File: src/rtl/fifo_rd_drain.sv
// fifo_rd_drain -- read-side consumer stage of async_fifo_top (rclk domain).
//
// Pops the FIFO only while it is non-empty and while skid-buffer credit is
// available, absorbs the FIFO's one-cycle read latency in a small circular
// skid buffer, and presents the words downstream as a valid/ready stream.
// Full throughput needs SKID_DEPTH >= 3.
//
// Optional feature: define FIFO_RD_DRAIN_STATS_EN to enable the word/stall
// statistics counters. When undefined, word_count and stall_count are tied 0.
//
// Ports:
//   rclk         read-domain clock, all state on posedge
//   reset        asynchronous, active-high reset
//   enable       drain permission; 0 stops new pops
//   fifo_empty   FIFO empty flag
//   fifo_ren     FIFO read enable (pop)
//   fifo_rdata   FIFO data_out, valid the cycle after a sampled pop
//   out_valid    downstream word available
//   out_ready    downstream accepts
//   out_data     downstream word
//   word_count   completed output handshakes (wraps)
//   stall_count  cycles with out_valid & ~out_ready (wraps)
module fifo_rd_drain #(
  parameter int WIDTH      = 8,
  parameter int SKID_DEPTH = 4,
  parameter int CNT_WIDTH  = 16
) (
  input  logic                 rclk,
  input  logic                 reset,
  input  logic                 enable,
  input  logic                 fifo_empty,
  output logic                 fifo_ren,
  input  logic [WIDTH-1:0]     fifo_rdata,
  output logic                 out_valid,
  input  logic                 out_ready,
  output logic [WIDTH-1:0]     out_data,
  output logic [CNT_WIDTH-1:0] word_count,
  output logic [CNT_WIDTH-1:0] stall_count
);

  localparam int PTR_W = $clog2(SKID_DEPTH);
  localparam int CNT_W = PTR_W + 1;
  localparam int OCC_W = PTR_W + 2;

  localparam logic [PTR_W-1:0] PTR_ONE   = PTR_W'(1);
  localparam logic [CNT_W-1:0] CNT_ONE   = CNT_W'(1);
  localparam logic [OCC_W-1:0] DEPTH_OCC = OCC_W'(SKID_DEPTH);

  logic [WIDTH-1:0] mem [SKID_DEPTH];
  logic [PTR_W-1:0] wr_ptr;
  logic [PTR_W-1:0] rd_ptr;
  logic [CNT_W-1:0] count;
  logic             inflight;

  logic [OCC_W-1:0] occupancy;
  logic             handshake;

  // Credit check: words already buffered plus the one in flight must leave a
  // free slot for the word this pop will return. Depends on registered state
  // only, so out_ready never reaches fifo_ren combinationally.
  assign occupancy = {1'b0, count} + {{(OCC_W-1){1'b0}}, inflight};
  assign fifo_ren  = enable & ~fifo_empty & ~reset & (occupancy < DEPTH_OCC);

  assign out_valid = (count != '0);
  assign out_data  = mem[rd_ptr];
  assign handshake = out_valid & out_ready;

  // ---- stage boundary: pop issued -> word returned by FIFO (inflight) ----
  // ---- stage boundary: returned word -> skid buffer -> downstream ----
  always_ff @(posedge rclk or posedge reset) begin
    if (reset) begin
      inflight <= 1'b0;
      wr_ptr   <= '0;
      rd_ptr   <= '0;
      count    <= '0;
      for (int i = 0; i < SKID_DEPTH; i++) begin
        mem[i] <= '0;
      end
    end else begin
      inflight <= fifo_ren;
      if (inflight) begin
        mem[wr_ptr] <= fifo_rdata;
        wr_ptr      <= wr_ptr + PTR_ONE;
      end
      if (handshake) begin
        rd_ptr <= rd_ptr + PTR_ONE;
      end
      // Capture and handshake in the same cycle leave the fill level as is.
      case ({inflight, handshake})
        2'b10:   count <= count + CNT_ONE;
        2'b01:   count <= count - CNT_ONE;
        default: count <= count;
      endcase
    end
  end

`ifdef FIFO_RD_DRAIN_STATS_EN
  localparam logic [CNT_WIDTH-1:0] STAT_ONE = CNT_WIDTH'(1);

  logic [CNT_WIDTH-1:0] word_cnt;
  logic [CNT_WIDTH-1:0] stall_cnt;

  always_ff @(posedge rclk or posedge reset) begin
    if (reset) begin
      word_cnt  <= '0;
      stall_cnt <= '0;
    end else begin
      if (handshake) begin
        word_cnt <= word_cnt + STAT_ONE;
      end
      if (out_valid && !out_ready) begin
        stall_cnt <= stall_cnt + STAT_ONE;
      end
    end
  end

  assign word_count  = word_cnt;
  assign stall_count = stall_cnt;
`else
  assign word_count  = '0;
  assign stall_count = '0;
`endif

endmodule

File: config.mk
export PLATFORM = asap7
export DESIGN_NAME = fifo_rd_drain
export DESIGN_NICKNAME = d
export VERILOG_FILES = /design/src/rtl/fifo_rd_drain.sv
export SDC_FILE = /design/constraint.sdc
export NUM_CORES = 1
export LEC_CHECK = 0
export BUFFER_PORTS_ARGS = -buffer_cell BUFx2_ASAP7_75t_R
export CORE_MARGIN = 3
export CORE_UTILIZATION = 35
export CORNER = TC
export CTS_BUF_LIST = BUFx16f_ASAP7_75t_R
export DETAILED_ROUTE_END_ITERATION = 8
export GPL_TIMING_DRIVEN = 0
export MAX_ROUTING_LAYER = M5
export SLEW_MARGIN = 15
export SYNTH_ARGS = -nofsm -noshare
export SYNTH_HDL_FRONTEND = slang
export SYNTH_SLANG_ARGS = --single-unit
File: constraint.sdc
# times in ps, capacitances in fF
create_clock -name rclk -period 669 [get_ports rclk]
set_clock_uncertainty 5 [all_clocks]
set_input_delay 66.9 -clock rclk [delete_from_list [all_inputs] [get_ports rclk]]
set_output_delay 66.9 -clock rclk [all_outputs]
set_load 5 [all_outputs]
==> run_summary.xml <==
<?xml version="1.0" encoding="UTF-8"?>
<metrics>
  <group name="synthesis">
    <metric name="post_synth_inst_count" unit="">254</metric>
    <metric name="cell_variety_after_synth" unit="">27</metric>
    <metric name="synth.ff_latch_count" unit="">40</metric>
    <metric name="syn_area_per_cell" unit="sq um">0.134</metric>
    <metric name="synth.most_common_cell" unit="">BUFx2_ASAP7_75t_R</metric>
    <metric name="main_synth_ff_type" unit="">DFFASRHQNx1_ASAP7_75t_R</metric>
    <metric name="synth-async-reset-ratio" unit="%">100</metric>
    <metric name="yosysSeqAreaShare" unit="%">44.4</metric>
    <metric name="synth.cells.most_frequent" unit="">BUFx2_ASAP7_75t_R (41), DFFASRHQNx1_ASAP7_75t_R (40), INVx1_ASAP7_75t_R (31)</metric>
    <metric name="ys_warnings" unit="">1</metric>
    <metric name="synth.cell_area" unit="sq um">34.2</metric>
    <metric name="post-synth-top-area-cell" unit="">DFFASRHQNx1_ASAP7_75t_R</metric>
    <metric name="ys_top_cells_by_area" unit="">DFFASRHQNx1_ASAP7_75t_R (44%), BUFx2_ASAP7_75t_R (8.7%), OA21x2_ASAP7_75t_R (7.2%), AOI21x1_ASAP7_75t_R (5.5%), NAND2x1_ASAP7_75t_R (4.6%)</metric>
    <metric name="synth_top_area_share" unit="%">44.4</metric>
  </group>
  <group name="layout">
    <metric name="layout-drive-gt1-share" unit="%">35.8</metric>
    <metric name="areaGrowthSynthToFinish" unit="%">25.3</metric>
    <metric name="num_antenna_cells" unit="">0</metric>
    <metric name="end_of_flow_core_utilization" unit="%">46.1</metric>
    <metric name="nNetsFinal" unit="">367</metric>
  </group>
  <group name="grt">
    <metric name="grt_overflow_total" unit="">0</metric>
    <metric name="grt_first_pass_wirelength" unit="microns">1220</metric>
    <metric name="grtUsageTotal" unit="%">5.10</metric>
    <metric name="first_global_vias" unit="">2188</metric>
    <metric name="grt_max_degree" unit="">27</metric>
  </group>
  <group name="detailed_routing">
    <metric name="m4WireLength" unit="microns">110</metric>
    <metric name="wl" unit="microns">803</metric>
    <metric name="route.detailed.wl_per_inst" unit="microns">1.90</metric>
    <metric name="dr_vias" unit="">2388</metric>
    <metric name="vias_per_cell" unit="">5.66</metric>
    <metric name="detail_route.drc_violations" unit="">0</metric>
    <metric name="route.layer.m2.wl" unit="microns">303</metric>
    <metric name="m3WireLength" unit="microns">358</metric>
    <metric name="drt-pass1-iter-count" unit="">2</metric>
    <metric name="drt_iter0_drc" unit="">48</metric>
    <metric name="ant_nets_after_route" unit="">0</metric>
  </group>
  <group name="power">
    <metric name="total_leakage_power" unit="nW">30.8</metric>
    <metric name="peakVddDrop" unit="uV">3210</metric>
    <metric name="internal-power" unit="uW">279</metric>
    <metric name="clkPwrFrac" unit="%">17.3</metric>
    <metric name="power.share.combinational" unit="%">50.3</metric>
    <metric name="swShare" unit="%">37.8</metric>
    <metric name="sequentialPowerShare" unit="%">32.4</metric>
    <metric name="power_switching" unit="uW">170</metric>
    <metric name="power_per_cell_area" unit="nW/um^2">10500</metric>
  </group>
  <group name="cts">
    <metric name="clock_transition_at_the_registers_of_the_reported_paths" unit="ps">10</metric>
    <metric name="post-cts-setup-buffers" unit="">0</metric>
    <metric name="cts.repair.resized" unit="">0</metric>
    <metric name="worstSkewPairLatency" unit="ps">41</metric>
    <metric name="tritoncts" unit="">built</metric>
    <metric name="clock_tree.root_cell" unit="">BUFx16f_ASAP7_75t_R</metric>
    <metric name="cts_max_level" unit="">2</metric>
    <metric name="clk_path_buf_depth" unit="">2</metric>
    <metric name="hold_bufs_inserted_after_cts" unit="">0</metric>
    <metric name="clk_sinks" unit="">40</metric>
    <metric name="cts_inserted_buffers" unit="">5</metric>
  </group>
  <group name="worst_hold_path">
    <metric name="timing.hold.worst.class" unit="">input port to asynchronous set/reset pin</metric>
  </group>
  <group name="setup_path">
    <metric name="critPathKind" unit="">register to output pin</metric>
    <metric name="cp-start-kind" unit="">register</metric>
    <metric name="worst-endpoint-required" unit="ps">597</metric>
    <metric name="biggest_fanout_along_the_worst_timing_path" unit="">10</metric>
    <metric name="end_kind" unit="">output pin</metric>
    <metric name="worst_ep_arrival_time" unit="ps">261</metric>
  </group>
  <group name="placement">
    <metric name="portBuffers" unit="">22</metric>
    <metric name="detailedPlacementHpwl" unit="microns">624</metric>
    <metric name="detailedPlace.worstSlack" unit="ps">353</metric>
    <metric name="last_weighted_congestion_value_of_the_routability_driven_placer" unit="">0.593</metric>
  </group>
  <group name="floorplan">
    <metric name="io_pins" unit="">55</metric>
    <metric name="die_w" unit="microns">15.9</metric>
    <metric name="rows" unit="">35</metric>
    <metric name="vertical_die_dimension" unit="microns">15.9</metric>
    <metric name="die_area" unit="sq um">252</metric>
    <metric name="initial_core_util" unit="%">36.8</metric>
    <metric name="placeableCoreArea" unit="sq um">92.9</metric>
  </group>
  <group name="timing">
    <metric name="fin_crit_sh" unit="%">49.7</metric>
    <metric name="timing.final.hold_violations" unit="">0</metric>
    <metric name="fin_crit" unit="ps">332</metric>
    <metric name="tightest_slew" unit="ps">81.0</metric>
    <metric name="drv_slew" unit="">0</metric>
    <metric name="fmaxAchievable" unit="MHz">3010</metric>
    <metric name="fin_ws" unit="ps">337</metric>
    <metric name="rsz_0062_raised_after_global_routing" unit="">false</metric>
    <metric name="timing.slew.headroom" unit="%">74.7</metric>
    <metric name="setup_total_negative_slack" unit="ps">0</metric>
    <metric name="setup_viol_count_final" unit="">0</metric>
  </group>
  <group name="flow_run">
    <metric name="number_of_max_cap_violations" unit="">0</metric>
  </group>
  <group name="run_status">
    <metric name="status" unit="">finished, final reports clean</metric>
  </group>
</metrics>
## cell usage in the layout (no fill, tap or decap), types with 2 or more instances in the layout
cell	count
OA211x2_ASAP7_75t_R	8
INVx1_ASAP7_75t_R	30
AO21x1_ASAP7_75t_R	16
AND2x2_ASAP7_75t_R	9
OR4x1_ASAP7_75t_R	8
NAND2x1_ASAP7_75t_R	18
OA21x2_ASAP7_75t_R	24
AND5x1_ASAP7_75t_R	2
OR3x1_ASAP7_75t_R	6
AND3x1_ASAP7_75t_R	6
AND4x1_ASAP7_75t_R	8
BUFx6f_ASAP7_75t_R	3
XNOR2x2_ASAP7_75t_R	5
TIEHIx1_ASAP7_75t_R	40
BUFx2_ASAP7_75t_R	63
BUFx3_ASAP7_75t_R	2
TIELOx1_ASAP7_75t_R	32
AOI21x1_ASAP7_75t_R	16
DFFASRHQNx1_ASAP7_75t_R	40
BUFx16f_ASAP7_75t_R	6
INVx2_ASAP7_75t_R	3
## sequential cells by signal, indices dropped and copies added, names as in the netlist
name,cells
rd_ptr,2
inflight,1
mem,32
count,3
wr_ptr,2
## power by group through the flow
stage          Combinational [mW]  Sequential [mW]  Clock, mW
2_1_floorplan               0.188            0.143          0
3_3_place_gp                0.225            0.146          0
3_5_place_dp                0.227            0.147          0
4_1_cts                     0.227            0.145     0.0780
5_1_grt                     0.239            0.148     0.0806
6_report                    0.225            0.145     0.0778
## worst max-delay path, stage by stage, from the launching register on
cell	delay (ps)
DFFASRHQNx1_ASAP7_75t_R	53
BUFx3_ASAP7_75t_R	30
BUFx3_ASAP7_75t_R	34
NAND2x1_ASAP7_75t_R	12
OA211x2_ASAP7_75t_R	36
AO21x1_ASAP7_75t_R	24
BUFx2_ASAP7_75t_R	28
## per-stage QoR
step	total power, mW	std cells	cell area [sq um]	hold WS [ps]
2_1_floorplan	0.331	324	37.2	53.4
3_3_place_gp	0.371	416	40.9	55.0
3_5_place_dp	0.373	417	41.2	55.5
4_1_cts	0.451	422	42.8	38.7
5_1_grt	0.467	422	42.8	38.6
6_report	0.448	422	42.8	37.4
## layout make-up
class / instances / area (sq um)
Tie cell: 72 / 3.15
Timing Repair Buffer: 23 / 1.92
Fill cell: 522 / 50.1
Multi-Input combinational cell: 132 / 13.6
Sequential cell: 40 / 15.2
Tap cell: 70 / 2.04
Clock buffer: 5 / 1.60
Buffer: 47 / 3.86
Inverter: 33 / 1.49
## routing by layer
metal	part of all wire (%)	vias up	track usage, %
M1	-	930	-
M2	38	1283	8.11
M3	45	140	7.35
M4	14	35	2.64
M5	3.7	0	1.13
M6	0	0	-
M7	0	-	-
## final timing paths
path                           start          end  slack (ps)  depth (start not counted)
setup reg to reg           wr_ptr[0]      mem[30]         441                          4
max in group asynchronous      reset       mem[4]         553                          3
hold / removal                 reset      mem[19]          37                          2
setup / recovery           rd_ptr[0]  out_data[4]         337                          6
hold reg to reg              mem[31]      mem[31]          55                          1
min in group rclk             enable     inflight          46                          2
## logic make-up (layout without fill, tap and decap cells)
group           count (synthesis)  after routing  synth area share (%)
compound gates                 66             66                  20.3
simple gates                   60             60                  16.6
buf+inv                        80            108                  15.6
other cells                     2             72                 0.256
xor+xnor                        6              6                  2.82
flops                          40             40                  44.4
No activity file was read; power rests on OpenSTA's default activity.
